**src/rtl/axi_lite_cmd_master.sv**
```systemverilog
// Single-outstanding AXI-lite initiator: local cmd/rsp handshake in, one AW+W/B or AR/R transaction out.
// Optional watchdog on the response phase is built when AXIL_MST_TIMEOUT_EN is defined.
module axi_lite_cmd_master #(
   parameter int DATA_SIZE      = 32,
   parameter int ADDR_SIZE      = 32,
   parameter int ID_SIZE        = 4,
   parameter int TIMEOUT_CYCLES = 256
) (
   input  logic                   clk_i,
   input  logic                   reset_n_i,
   input  logic                   cmd_valid_i,
   output logic                   cmd_ready_o,
   input  logic                   cmd_write_i,
   input  logic [ADDR_SIZE-1:0]   cmd_addr_i,
   input  logic [DATA_SIZE-1:0]   cmd_wdata_i,
   input  logic [ID_SIZE-1:0]     cmd_id_i,
   output logic                   rsp_valid_o,
   input  logic                   rsp_ready_i,
   output logic                   rsp_write_o,
   output logic [DATA_SIZE-1:0]   rsp_rdata_o,
   output logic [1:0]             rsp_resp_o,
   output logic [ID_SIZE-1:0]     rsp_id_o,
   output logic                   rsp_timeout_o,
   output logic                   awvalid_o,
   input  logic                   awready_i,
   output logic [ADDR_SIZE-1:0]   awaddr_o,
   output logic [ID_SIZE-1:0]     awid_o,
   output logic                   wvalid_o,
   input  logic                   wready_i,
   output logic [DATA_SIZE-1:0]   wdata_o,
   output logic [DATA_SIZE/8-1:0] wstrb_o,
   input  logic                   bvalid_i,
   output logic                   bready_o,
   input  logic [1:0]             bresp_i,
   input  logic [ID_SIZE-1:0]     bid_i,
   output logic                   arvalid_o,
   input  logic                   arready_i,
   output logic [ADDR_SIZE-1:0]   araddr_o,
   output logic [ID_SIZE-1:0]     arid_o,
   input  logic                   rvalid_i,
   output logic                   rready_o,
   input  logic [DATA_SIZE-1:0]   rdata_i,
   input  logic [1:0]             rresp_i,
   input  logic [ID_SIZE-1:0]     rid_i
);

   typedef enum logic [2:0] {IDLE, WR_REQ, WR_RESP, RD_REQ, RD_RESP, RSP} state_e;

`ifdef AXIL_MST_TIMEOUT_EN
   localparam logic IDLE_ABSORB = 1'b1;
   localparam int   CNT_W       = $clog2(TIMEOUT_CYCLES + 1);
   localparam logic [CNT_W-1:0] CNT_LAST = CNT_W'(TIMEOUT_CYCLES - 1);
   logic [CNT_W-1:0] cnt_q, cnt_d;
   logic             write_q, write_d;
   logic             rsp_timeout_q, rsp_timeout_d;
`else
   localparam logic IDLE_ABSORB = 1'b0;
`endif

   state_e                 state_q, state_d;
   logic                   cmd_ready_q, cmd_ready_d;
   logic                   awvalid_q, awvalid_d, wvalid_q, wvalid_d, arvalid_q, arvalid_d;
   logic                   bready_q, bready_d, rready_q, rready_d;
   logic [ADDR_SIZE-1:0]   addr_q, addr_d;
   logic [DATA_SIZE-1:0]   wdata_q, wdata_d;
   logic [ID_SIZE-1:0]     id_q, id_d;
   logic                   rsp_valid_q, rsp_valid_d, rsp_write_q, rsp_write_d;
   logic [DATA_SIZE-1:0]   rsp_rdata_q, rsp_rdata_d;
   logic [1:0]             rsp_resp_q, rsp_resp_d;
   logic [ID_SIZE-1:0]     rsp_id_q, rsp_id_d;

   always_comb begin
      state_d     = state_q;
      cmd_ready_d = cmd_ready_q;
      awvalid_d   = awvalid_q;
      wvalid_d    = wvalid_q;
      arvalid_d   = arvalid_q;
      bready_d    = bready_q;
      rready_d    = rready_q;
      addr_d      = addr_q;
      wdata_d     = wdata_q;
      id_d        = id_q;
      rsp_valid_d = rsp_valid_q;
      rsp_write_d = rsp_write_q;
      rsp_rdata_d = rsp_rdata_q;
      rsp_resp_d  = rsp_resp_q;
      rsp_id_d    = rsp_id_q;
`ifdef AXIL_MST_TIMEOUT_EN
      cnt_d         = cnt_q;
      write_d       = write_q;
      rsp_timeout_d = rsp_timeout_q;
`endif
      case (state_q)
         IDLE: begin
            cmd_ready_d = 1'b1;
            bready_d    = IDLE_ABSORB;
            rready_d    = IDLE_ABSORB;
            if (cmd_valid_i && cmd_ready_q) begin
               cmd_ready_d = 1'b0;
               bready_d    = 1'b0;
               rready_d    = 1'b0;
               addr_d      = cmd_addr_i;
               wdata_d     = cmd_wdata_i;
               id_d        = cmd_id_i;
`ifdef AXIL_MST_TIMEOUT_EN
               write_d     = cmd_write_i;
`endif
               if (cmd_write_i) begin
                  state_d   = WR_REQ;
                  awvalid_d = 1'b1;
                  wvalid_d  = 1'b1;
               end else begin
                  state_d   = RD_REQ;
                  arvalid_d = 1'b1;
               end
            end
         end
         WR_REQ: begin
            // AW and W complete independently; a channel already done counts as done
            if (awready_i) awvalid_d = 1'b0;
            if (wready_i)  wvalid_d  = 1'b0;
            if ((!awvalid_q || awready_i) && (!wvalid_q || wready_i)) begin
               state_d  = WR_RESP;
               bready_d = 1'b1;
            end
         end
         WR_RESP: begin
            if (bvalid_i) begin
               state_d     = RSP;
               bready_d    = 1'b0;
               rsp_valid_d = 1'b1;
               rsp_write_d = 1'b1;
               rsp_rdata_d = '0;
               rsp_resp_d  = bresp_i;
               rsp_id_d    = bid_i;
            end
         end
         RD_REQ: begin
            if (arready_i) begin
               state_d   = RD_RESP;
               arvalid_d = 1'b0;
               rready_d  = 1'b1;
            end
         end
         RD_RESP: begin
            if (rvalid_i) begin
               state_d     = RSP;
               rready_d    = 1'b0;
               rsp_valid_d = 1'b1;
               rsp_write_d = 1'b0;
               rsp_rdata_d = rdata_i;
               rsp_resp_d  = rresp_i;
               rsp_id_d    = rid_i;
            end
         end
         RSP: begin
            if (rsp_ready_i) begin
               state_d     = IDLE;
               rsp_valid_d = 1'b0;
               cmd_ready_d = 1'b1;
               bready_d    = IDLE_ABSORB;
               rready_d    = IDLE_ABSORB;
            end
         end
         default: state_d = IDLE;
      endcase
`ifdef AXIL_MST_TIMEOUT_EN
      if (state_q == IDLE) begin
         cnt_d         = '0;
         rsp_timeout_d = 1'b0;
      end else if (state_q != RSP) begin
         cnt_d = cnt_q + 1'b1;
         // A real response in the expiry cycle still wins over the watchdog
         if (cnt_q == CNT_LAST && state_d != RSP) begin
            state_d       = RSP;
            awvalid_d     = 1'b0;
            wvalid_d      = 1'b0;
            arvalid_d     = 1'b0;
            bready_d      = 1'b0;
            rready_d      = 1'b0;
            rsp_valid_d   = 1'b1;
            rsp_write_d   = write_q;
            rsp_rdata_d   = '0;
            rsp_resp_d    = 2'b11;
            rsp_id_d      = id_q;
            rsp_timeout_d = 1'b1;
         end
      end
`endif
   end

   always_ff @(posedge clk_i or negedge reset_n_i) begin
      if (!reset_n_i) begin
         state_q     <= IDLE;
         cmd_ready_q <= 1'b0;
         awvalid_q   <= 1'b0;
         wvalid_q    <= 1'b0;
         arvalid_q   <= 1'b0;
         bready_q    <= 1'b0;
         rready_q    <= 1'b0;
         addr_q      <= '0;
         wdata_q     <= '0;
         id_q        <= '0;
         rsp_valid_q <= 1'b0;
         rsp_write_q <= 1'b0;
         rsp_rdata_q <= '0;
         rsp_resp_q  <= '0;
         rsp_id_q    <= '0;
`ifdef AXIL_MST_TIMEOUT_EN
         cnt_q         <= '0;
         write_q       <= 1'b0;
         rsp_timeout_q <= 1'b0;
`endif
      end else begin
         state_q     <= state_d;
         cmd_ready_q <= cmd_ready_d;
         awvalid_q   <= awvalid_d;
         wvalid_q    <= wvalid_d;
         arvalid_q   <= arvalid_d;
         bready_q    <= bready_d;
         rready_q    <= rready_d;
         addr_q      <= addr_d;
         wdata_q     <= wdata_d;
         id_q        <= id_d;
         rsp_valid_q <= rsp_valid_d;
         rsp_write_q <= rsp_write_d;
         rsp_rdata_q <= rsp_rdata_d;
         rsp_resp_q  <= rsp_resp_d;
         rsp_id_q    <= rsp_id_d;
`ifdef AXIL_MST_TIMEOUT_EN
         cnt_q         <= cnt_d;
         write_q       <= write_d;
         rsp_timeout_q <= rsp_timeout_d;
`endif
      end
   end

   assign cmd_ready_o = cmd_ready_q;
   assign rsp_valid_o = rsp_valid_q;
   assign rsp_write_o = rsp_write_q;
   assign rsp_rdata_o = rsp_rdata_q;
   assign rsp_resp_o  = rsp_resp_q;
   assign rsp_id_o    = rsp_id_q;
`ifdef AXIL_MST_TIMEOUT_EN
   assign rsp_timeout_o = rsp_timeout_q;
`else
   assign rsp_timeout_o = 1'b0;
`endif
   assign awvalid_o = awvalid_q;
   assign awaddr_o  = addr_q;
   assign awid_o    = id_q;
   assign wvalid_o  = wvalid_q;
   assign wdata_o   = wdata_q;
   // Full-word strobes, held low outside a W beat so every output idles at zero
   assign wstrb_o   = {(DATA_SIZE/8){wvalid_q}};
   assign bready_o  = bready_q;
   assign arvalid_o = arvalid_q;
   assign araddr_o  = addr_q;
   assign arid_o    = id_q;
   assign rready_o  = rready_q;

endmodule

```
**config.mk**
```make
export PLATFORM = ihp-sg13g2
export DESIGN_NAME = axi_lite_cmd_master
export DESIGN_NICKNAME = d
export VERILOG_FILES = /design/src/rtl/axi_lite_cmd_master.sv
export SDC_FILE = /design/constraint.sdc
export NUM_CORES = 1
export LEC_CHECK = 0
export BUFFER_PORTS_ARGS = -buffer_cell sg13g2_buf_2
export CORE_ASPECT_RATIO = 0.8
export CORE_MARGIN = 18
export CORE_UTILIZATION = 40
export DETAILED_ROUTE_END_ITERATION = 16
export PLACE_DENSITY = 0.75
export SLEW_MARGIN = 10
export SYNTH_ARGS = -nofsm -noshare
export SYNTH_HDL_FRONTEND = slang
export SYNTH_SLANG_ARGS = --single-unit
export TNS_END_PERCENT = 50
```
**constraint.sdc**
```tcl
create_clock -name clk_i -period 2.1 [get_ports clk_i]
set_input_delay 0.315 -clock clk_i [delete_from_list [all_inputs] [get_ports clk_i]]
set_output_delay 0.315 -clock clk_i [all_outputs]
set_load 0.1 [all_outputs]
```
==> results.tsv, run 1 <==
stage	metric	value	unit
worst_setup_path	r2r_cells	7	
route	final_antenna_net_count	0	
clock_tree	cts_inserted_buffers	49	
clock_tree	clock_latency	0.36	ns
route	wl_metal4	145	µm
clock_tree	cts.repair.resized	0	
final_layout	fin_util	57.4	%
final_layout	layout_common_cells	283 x buf_2, 117 x dfrbpq_1, 80 x mux2_1	
route	wl	22.2	mm
route	vias_per_cell	5.46	
placed_design	gp_congestion	0.554	
status	violations	fanout limit	
timing	slew_viol_final	0	
worst_setup_path	arrival	1.65	ns
yosys	ys_ff_latch	117	
timing	tightest_slew	0.302	ns
timing	tns	0	ns
yosys	yosysUniqueCellTypes	28	
hold_path	hold_end	rsp_rdata_o[18]	
route	vias	3876	
placed_design	place_hpwl	17.9	mm
floorplan	start_util	40.8	%
final_layout	final_nets	823	
clock_tree	post-cts-setup-buffer-count	0	
placed_design	numPortBuffers	275	
timing	hold_viol_final	0	
final_layout	drive_above_1_share	47.7	%
worst_setup_path	cp.required	2.34	ns
floorplan	die_x	204	µm
floorplan	tapCellCount	0	
clock_tree	cts.path.max_buffers	3	
timing	drv_fanout	1	
job	cap_viol_max_count	0	
worst_setup_path	worst_setup_path_start_kind	flop	
yosys	syn_inst	388	
yosys	syn-num-nets	510	
final_layout	area_growth	40.8	%
yosys	synth_area	9060	µm²
timing	rsz0062_at_grt	false	
power_and_ir_drop	leakagePower	706	nW
worst_setup_path	reg2reg_to	rsp_rdata_o[27]	
global_route	grt.total_usage	8.39	%
status	status	finished, violations left	
final_layout	diodes	0	
timing	post-route-period-util	67.1	%
worst_setup_path	crit_path_end_kind	flop	
hold_path	hp-class	in -> reg	
timing	skew	0.00505	ns
worst_setup_path	worstSetupPathType	reg -> reg	
route	dr.pass1.iters	4	
global_route	antenna_found_initial	0	
yosys	synth.avg_cell_area	23.4	µm²
route	wl_metal3	9.76	mm
timing	fmax	710	MHz
floorplan	rows	35	
clock_tree	tritoncts	built	
clock_tree	cts_max_level	5	
timing	setup_viol	0	
final_layout	final_common_cell	buf_2	
timing	relSlewSlack	88.0	%
yosys	yosys_warnings	1	
global_route	grt_max_degree	17	
route	drc_errors	0	
hold_path	min_path_cells	3	
clock_tree	root_buffer	buf_8	
power_and_ir_drop	ir_drop	12.6	mV
global_route	grt_pass1_vias	4308	
global_route	overflow	0	
global_route	grt_pass1_wl	32.7	mm
route	metal2_length	12.3	mm
floorplan	dieArea	34900	µm²
floorplan	io_pins	277	
clock_tree	hold_buffers	0	
route	drt_iter0_drc	130	
clock_tree	clk_pin_slew	0.02	ns
worst_setup_path	regToRegSetupSlack	0.69	ns
timing	finalCriticalPeriod	1.41	ns
route	post_drt_wl_per_cell	31.2	µm
floorplan	core_area	22200	µm²
power_and_ir_drop	powerDensity	1210	nW/µm²
clock_tree	clkSinkCount	117	
hold_path	worstHoldStart	rdata_i[18]	
yosys	ys_seq_area_share	63.3	%
worst_setup_path	r2r_start	state_q[2]	
floorplan	die_h	171	µm
worst_setup_path	worstPathMaxFanout	8	
==> final cells by class <==
cell class	count	area [µm²]
Clock buffer	49	1500
Clock inverter	11	59.9
Fill cell	1143	9470
Inverter	39	212
Multi-Input combinational cell	170	2380
Sequential cell	117	5730
Tie cell	1	7.26
Timing Repair Buffer	323	2860
==> routing by layer <==
metal   share of wire (%)  vias to the layer above  GRT usage (%)
Metal4               0.65                        0              0
Metal1                  -                     2025              -
Metal2                 55                     1821           20.8
Metal5                  0                        -              0
Metal3                 44                       30           13.6
==> synthesized netlist by cell type <==
| master | instances | area, µm² |
|---|---|---|
| a21o_1 | 4 | 50.8 |
| a21oi_1 | 8 | 72.6 |
| a21oi_2 | 1 | 14.5 |
| a22oi_1 | 34 | 369 |
| and2_1 | 3 | 27.2 |
| buf_1 | 43 | 312 |
| buf_16 | 1 | 45.4 |
| buf_2 | 1 | 9.07 |
| buf_4 | 1 | 14.5 |
| buf_8 | 15 | 354 |
| dfrbpq_1 | 117 | 5730 |
| inv_1 | 39 | 212 |
| mux2_1 | 80 | 1450 |
| nand2_1 | 4 | 29.0 |
| nand2b_1 | 4 | 36.3 |
| nand2b_2 | 1 | 14.5 |
| nand3_1 | 4 | 36.3 |
| nand3b_1 | 4 | 50.8 |
| nand4_1 | 1 | 10.9 |
| nor2_1 | 5 | 36.3 |
| nor2_2 | 1 | 10.9 |
| nor2b_1 | 4 | 36.3 |
| nor2b_2 | 1 | 12.7 |
| nor3_1 | 1 | 9.07 |
| nor3_2 | 2 | 32.7 |
| o21ai_1 | 6 | 54.4 |
| or2_1 | 2 | 18.1 |
| tielo | 1 | 7.26 |
==> kinds of logic after synthesis <==
family / count (synthesis) / synth area share, %
mux: 80 / 16.0
other cells: 1 / 0.0801
flops: 117 / 63.3
simple gates: 37 / 3.99
buf+inv: 100 / 10.5
compound gates: 53 / 6.19
==> worst max-delay path: stages, from the launching register on <==
cell      delay, ns
dfrbpq_1       0.19
buf_1          0.17
nand2b_2       0.12
nor3_2         0.27
buf_1          0.22
buf_1          0.19
a22oi_1        0.10
inv_1          0.04
==> where the power goes <==
group	internal [mW]	total, mW	switching, mW
clock network	2.27	3.14	0.869
registers	4.51	4.93	0.423
logic	1.55	7.38	5.83
total	8.33	15.4	7.12
==> stage by stage <==
step	instances	setup WS (ns)	hold WS (ns)	power [mW]	cell area [µm²]
final	710	0.692	0.132	15.4	12800
after global routing	710	0.554	0.106	16.0	12800
after CTS	710	0.713	0.105	15.5	12800
after detailed placement	650	0.652	0.284	12.4	11200
after global placement	650	0.689	0.281	12.3	11200
after floorplan	388	0.881	0.358	11.1	9060
==> registers in the layout, summed over array words and instances, names as in the netlist, 2 cells and up <==
signal,cells
rsp_resp_o,2
state_q,3
araddr_o,32
wdata_o,32
arid_o,4
rsp_id_o,4
rsp_rdata_o,32
==> how the worst max path moves through the flow <==
stage,start,end,cells after the start
final,state_q[2],rsp_rdata_o[27],7
after global routing,state_q[2],rsp_rdata_o[28],7
after CTS,state_q[2],rsp_rdata_o[27],7
after detailed placement,cmd_valid_i,araddr_o[28],6
after global placement,cmd_valid_i,arid_o[2],6
after floorplan,wvalid_o,wstrb_o[0],1
Note: power is estimated with default switching activity, not from simulation.
==> inputs of run 2 (changes only) <==
- PLACE_DENSITY: 0.75 -> 0.78
- clock period: 2.1 -> 1.25 ns (I/O delays scaled with it)
==> results.tsv, run 2 (same netlist as run 1, synthesis figures left out) <==
stage	metric	value	unit	change
status	status	finished, violations left		
status	violations	fanout limit		
floorplan	die_x	204	µm	unchanged
final_layout	multi_input_area	2380	µm²	unchanged
worst_setup_path	r2r_start	state_q[2]		
worst_setup_path	path_common_cell	buf_1		
placed_design	gp_congestion	0.561		+1.3%
timing	drv_fanout	1		unchanged
floorplan	dieArea	34900	µm²	unchanged
floorplan	rows	35		unchanged
route	wl	23.9	mm	+7.8%
job	cap_viol_max_count	0		unchanged
final_layout	layout.area.seq	5730	µm²	unchanged
timing	fmax	883	MHz	+24%
clock_tree	clock_latency	0.36	ns	about the same
timing	relSlewSlack	90.6	%	+2.6 points
worst_setup_path	r2r_cells	7		unchanged
worst_setup_path	crit_path_start	state_q[2]		
clock_tree	cts.path.max_buffers	3		unchanged
final_layout	fillCellCount	1053		-7.9%
route	drt_iter0_drc	170		+31%
final_layout	drive_above_1_share	46.0	%	-1.8 points
timing	hold_viol_final	0		unchanged
final_layout	final_nets	879		+6.8%
timing	skew	0.00601	ns	+0.000963 ns
final_layout	layout_common_cells	288 x buf_2, 117 x dfrbpq_1, 80 x mux2_1		
worst_setup_path	cp_cell_sequence	buf_1 > nand3b_1 > a21o_1 > buf_2 > buf_1 > a22oi_1 > inv_1		
clock_tree	root_buffer	buf_8		
worst_setup_path	slowest_delay	0.19	ns	-0.08 ns
route	post_drt_wl_per_cell	31.2	µm	-0.11%
worst_setup_path	worstSetupPathType	reg -> reg		
route	final_antenna_net_count	0		unchanged
worst_setup_path	worstPathMaxFanout	8		unchanged
clock_tree	cts_max_level	5		unchanged
floorplan	tapCellCount	0		unchanged
power_and_ir_drop	leakagePower	674	nW	-4.4%
route	vias_per_cell	5.52		+1.1%
timing	post-route-period-util	90.6	%	+23 points
power_and_ir_drop	ir_drop	23.3	mV	+85%
route	drc_errors	0		unchanged
worst_setup_path	arrival	1.37	ns	-0.28 ns
timing	setup_viol	0		unchanged
worst_setup_path	cp-endpoint	rsp_rdata_o[26]		
timing	tns	0	ns	unchanged
final_layout	fin_util	61.6	%	+4.2 points
global_route	overflow	0		unchanged
route	dr.pass1.iters	4		unchanged
global_route	grt.total_usage	8.77	%	+0.38 points
timing	rsz0062_at_grt	false		
clock_tree	cts_inserted_buffers	49		unchanged
final_layout	final_design_area_no_fill	13700	µm²	+7.3%
final_layout	diodes	0		unchanged
route	vias	4228		+9.1%
global_route	grt_max_degree	17		unchanged
timing	finalCriticalPeriod	1.13	ns	-0.276 ns
worst_setup_path	slowest_stage	dfrbpq_1		
global_route	grt_pass1_wl	34.0	mm	+4.0%
placed_design	place_area	11400	µm²	+1.4%
global_route	grt_pass1_vias	4374		+1.5%
floorplan	io_pins	277		unchanged
worst_setup_path	reg2reg_to	rsp_rdata_o[26]		
final_layout	area_growth	51.1	%	
worst_setup_path	worst_setup_path_start_kind	flop		
floorplan	core_area	22200	µm²	unchanged
floorplan	die_h	171	µm	unchanged
global_route	antenna_found_initial	0		unchanged
final_layout	final_common_cell	buf_2		
worst_setup_path	regToRegSetupSlack	0.12	ns	-0.57 ns
placed_design	numPortBuffers	275		unchanged
hold_path	hp-class	in -> reg		
power_and_ir_drop	powerDensity	1920	nW/µm²	+58%
floorplan	start_util	40.8	%	unchanged
clock_tree	tritoncts	built		
placed_design	place_hpwl	18.2	mm	+1.5%
worst_setup_path	crit_path_end_kind	flop		
worst_setup_path	cp.required	1.49	ns	-0.85 ns
timing	slew_viol_final	0		unchanged
timing	tightest_slew	0.236	ns	-0.0659 ns
clock_tree	clk_pin_slew	0.03	ns	about the same
clock_tree	clkSinkCount	117		unchanged
## run 2: cell type report
type                       instances  share of cell area, %
inverter                          39                   1.55
timing repair buffer             379                   27.8
tie                                1                 0.0530
clock buffer                      49                   11.0
clock inverter                    11                  0.437
sequential                       117                   41.9
multi-input combinational        170                   17.3
## run 2: report_power, final
group | internal, mW | total, mW | switching, mW
combinational | 2.76 | 12.7 | 9.90
clock | 3.81 | 5.30 | 1.49
sequential | 7.58 | 8.30 | 0.722
## run 2: worst min-delay path by stage
stage,start,end,slack (ns),depth (start not counted)
after floorplan,reset_n_i,araddr_o[0],0.28,0
after global placement,arvalid_o,arvalid_o,0.28,2
after detailed placement,arvalid_o,arvalid_o,0.28,2
after CTS,cmd_addr_i[21],araddr_o[21],0.0009,2
after global routing,cmd_wdata_i[19],wdata_o[19],0.0004,2
final,rdata_i[3],rsp_rdata_o[3],0.01,3
## run 2: layer usage
layer / wire, µm / vias to the layer above / track usage [%]
Metal2: 13200 / 2014 / 22.5
Metal3: 10200 / 84 / 13.5
Metal5: 0 / - / 0
Metal4: 523 / 0 / 0.170
Metal1: - / 2130 / -
## run 2: critical path, delay by kind of cell (launching register included)
kind | cells | cell delay, ns
buf+inv | 4 | 0.49
flops | 1 | 0.19
compound gates | 2 | 0.23
simple gates | 1 | 0.10
## run 2: repair_timing
item                       CTS  global route
gates resized for setup      0             1
setup endpoints to repair    0            20
setup buffers                0             1
hold endpoints to repair    24            22
hold buffers                24            22
## run 2: stage by stage
stage | worst slack, ns | std cells | hold WS (ns) | total power [mW]
global route | 0.0106 | 766 | 0.000421 | 27.0
floorplan | 0.0535 | 388 | 0.285 | 18.6
CTS | 0.0876 | 743 | 0.000869 | 26.3
detailed placement | 0.0980 | 659 | 0.278 | 20.9
global placement | 0.186 | 659 | 0.283 | 20.7
finish | 0.118 | 766 | 0.0126 | 26.2
==> inputs of run 3 (changes only) <==
- ABC_AREA: not set -> 1
- PLACE_DENSITY: 0.78 -> 0.75
- clock period: 1.25 -> 1.3 ns (I/O delays scaled with it)
==> results.tsv, run 3 <==
stage	metric	value	unit	change
final_layout	drive_above_1_share	43.3	%	-2.7 points
floorplan	rows	35		unchanged
global_route	grt_max_degree	17		unchanged
final_layout	final-instance-count-excl-fill	825		+7.7%
yosys	synth_most_common_cell	dfrbpq_1		
worst_setup_path	cp_cell_sequence	inv_2 > nor3_2 > buf_1 > buf_1 > nand2b_1 > o21ai_1 > o21ai_1		
clock_tree	cts.path.max_buffers	3		unchanged
hold_path	min_path_cells	2		-1
worst_setup_path	cp.required	1.54	ns	+0.05 ns
worst_setup_path	worst_setup_path_start_kind	flop		
route	dr.pass1.iters	4		unchanged
worst_setup_path	crit_path_end_kind	flop		
final_layout	diodes	0		unchanged
route	vias	4384		+3.7%
floorplan	tapCellCount	0		unchanged
floorplan	io_pins	277		unchanged
hold_path	hp-class	in -> reg		
worst_setup_path	worstSetupPathType	reg -> reg		
route	wl_metal3	10.7	mm	+5.0%
timing	post-route-period-util	92.6	%	+2.1 points
clock_tree	clk_pin_slew	0.02	ns	about the same
placed_design	gp_congestion	0.613		+9.2%
worst_setup_path	r2r_cells	7		unchanged
floorplan	die_h	171	µm	+0.45%
global_route	grt_pass1_wl	33.1	mm	-2.7%
timing	finalCriticalPeriod	1.20	ns	+0.0720 ns
yosys	ys_seq_area_share	62.5	%	-0.72 points
final_layout	layout_common_cells	288 x buf_2, 116 x dfrbpq_1, 68 x mux2_1		
worst_setup_path	arrival	1.44	ns	+0.07 ns
status	status	finished, violations left		
worst_setup_path	reg2reg_to	rsp_resp_o[0]		
yosys	yosysUniqueCellTypes	23		-18%
route	routed.top_layer	Metal4		
global_route	grt.total_usage	8.41	%	-0.36 points
yosys	yosys-top-cells-count	117 x dfrbpq_1, 68 x mux2_1, 62 x nand2_1		
floorplan	die_x	205	µm	+0.47%
route	drt_iter0_drc	236		+39%
clock_tree	root_buffer	buf_8		
placed_design	numPortBuffers	275		unchanged
yosys	synth.avg_cell_area	20.6	µm²	-12%
power_and_ir_drop	leakagePower	673	nW	-0.18%
clock_tree	cts_max_level	5		unchanged
yosys	yosys_warnings	1		unchanged
status	violations	fanout limit		
power_and_ir_drop	powerDensity	1780	nW/µm²	-7.1%
clock_tree	clock_latency	0.36	ns	about the same
worst_setup_path	crit_path_start	state_q[2]		
global_route	antenna_found_initial	0		unchanged
worst_setup_path	worstPathMaxFanout	8		unchanged
route	wl	24.7	mm	+3.5%
hold_path	worstHoldStart	cmd_addr_i[4]		
final_layout	final_design_area_no_fill	13900	µm²	+1.8%
worst_setup_path	slowest_stage	dfrbpq_2		
placed_design	place_hpwl	18.4	mm	+1.2%
timing	tightest_slew	0.238	ns	+0.00241 ns
route	final_antenna_net_count	0		unchanged
route	post_drt_wl_per_cell	30.0	µm	-3.9%
route	drc_errors	0		unchanged
timing	setup_viol	0		unchanged
timing	skew	0.00725	ns	+0.00123 ns
final_layout	final_nets	938		+6.7%
timing	holdWs	0.0264	ns	+0.0138 ns
timing	hold_viol_final	0		unchanged
power_and_ir_drop	ir_drop	14.9	mV	-36%
timing	drv_fanout	1		unchanged
worst_setup_path	slowest_delay	0.23	ns	+0.04 ns
route	vias_per_cell	5.31		-3.7%
hold_path	hold_end	araddr_o[4]		
placed_design	dp_cells	714		+8.3%
timing	fmax	831	MHz	-6.0%
yosys	yosysTopAreaCell	dfrbpq_1		
yosys	syn_inst	444		+14%
route	metal2_length	13.3	mm	+1.1%
timing	slew_viol_final	0		unchanged
job	cap_viol_max_count	0		unchanged
yosys	synth_area	9160	µm²	+1.1%
worst_setup_path	regToRegSetupSlack	0.1	ns	-0.02 ns
final_layout	area_growth	52.1	%	
global_route	grt_pass1_vias	4507		+3.0%
yosys	synthFlopType	dfrbpq_1		
clock_tree	cts_inserted_buffers	49		unchanged
yosys	synth_top_area_share	62.5	%	-0.72 points
placed_design	place_area	11500	µm²	+1.7%
clock_tree	clkSinkCount	117		unchanged
yosys	synth_top_cells_by_area	dfrbpq_1 63%, mux2_1 13%, nand2_1 4.9%		
floorplan	dieArea	35200	µm²	+0.92%
yosys	ys_ff_latch	117		unchanged
route	wl_metal4	723	µm	+38%
floorplan	start_util	41.0	%	+0.23 points
worst_setup_path	r2r_start	state_q[2]		
yosys	syn-num-nets	566		+11%
global_route	overflow	0		unchanged
power_and_ir_drop	finalPower	24.8	mW	-5.4%
final_layout	final_common_cell	buf_2		
timing	tns	0	ns	unchanged
clock_tree	tritoncts	built		
timing	relSlewSlack	90.5	%	-0.096 points
floorplan	core_area	22400	µm²	+0.57%
-- run 3: kinds of logic after synthesis --
family / synth area share (%)
flops: 62.5
buf+inv: 10.1
simple gates: 8.39
mux: 13.5
compound gates: 5.39
other cells: 0.0792
-- run 3: how the worst max path moves through the flow --
| stage | slack [ns] | end | cells past startpoint |
|---|---|---|---|
| finish | 0.1 | rsp_resp_o[0] | 7 |
| floorplan | 0.12 | araddr_o[0] | 5 |
| global route | -0.02 | rsp_resp_o[0] | 7 |
| CTS | 0.03 | rsp_rdata_o[20] | 8 |
| global placement | 0.13 | araddr_o[11] | 6 |
| detailed placement | 0.04 | rsp_rdata_o[20] | 8 |
-- run 3: cell type report --
type	count	area [µm²]
timing repair buffer	381	3870
clock inverter	11	59.9
multi-input combinational	218	2500
tie	1	7.26
sequential	117	5730
fill	1033	8410
clock buffer	49	1500
inverter	48	267
-- run 3: power by group --
group	switching [mW]	internal, mW
Clock	1.41	3.66
Sequential	0.718	7.20
Combinational	9.31	2.53
Total	11.4	13.4
-- run 3: repair_timing --
| action | in CTS | in global routing |
|---|---|---|
| setup buffers | 0 | 1 |
| hold buffers | 8 | 42 |
| gates resized for setup | 0 | 3 |
| endpoints found under the hold margin | 8 | 42 |
| endpoints found under the setup margin | 0 | 13 |
-- run 3: per-stage QoR --
step / utilization, % / worst slack [ns]
after floorplan: - / 0.120
after global placement: 51.6 / 0.134
after detailed placement: 51.6 / 0.0414
after CTS: 59.2 / 0.0345
after global routing: 62.4 / -0.0162
final: 62.4 / 0.0960
-- run 3: per-layer routing --
metal,track usage (%),vias up
Metal5,0,-
Metal4,0,0
Metal3,14.0,89
Metal2,20.3,2046
Metal1,-,2249
-- run 3: worst max-delay path, delay by kind of cell (launching register included) --
kind / cells / cell delay (ns)
compound gates: 2 / 0.15
buf+inv: 3 / 0.44
flops: 1 / 0.23
simple gates: 2 / 0.27
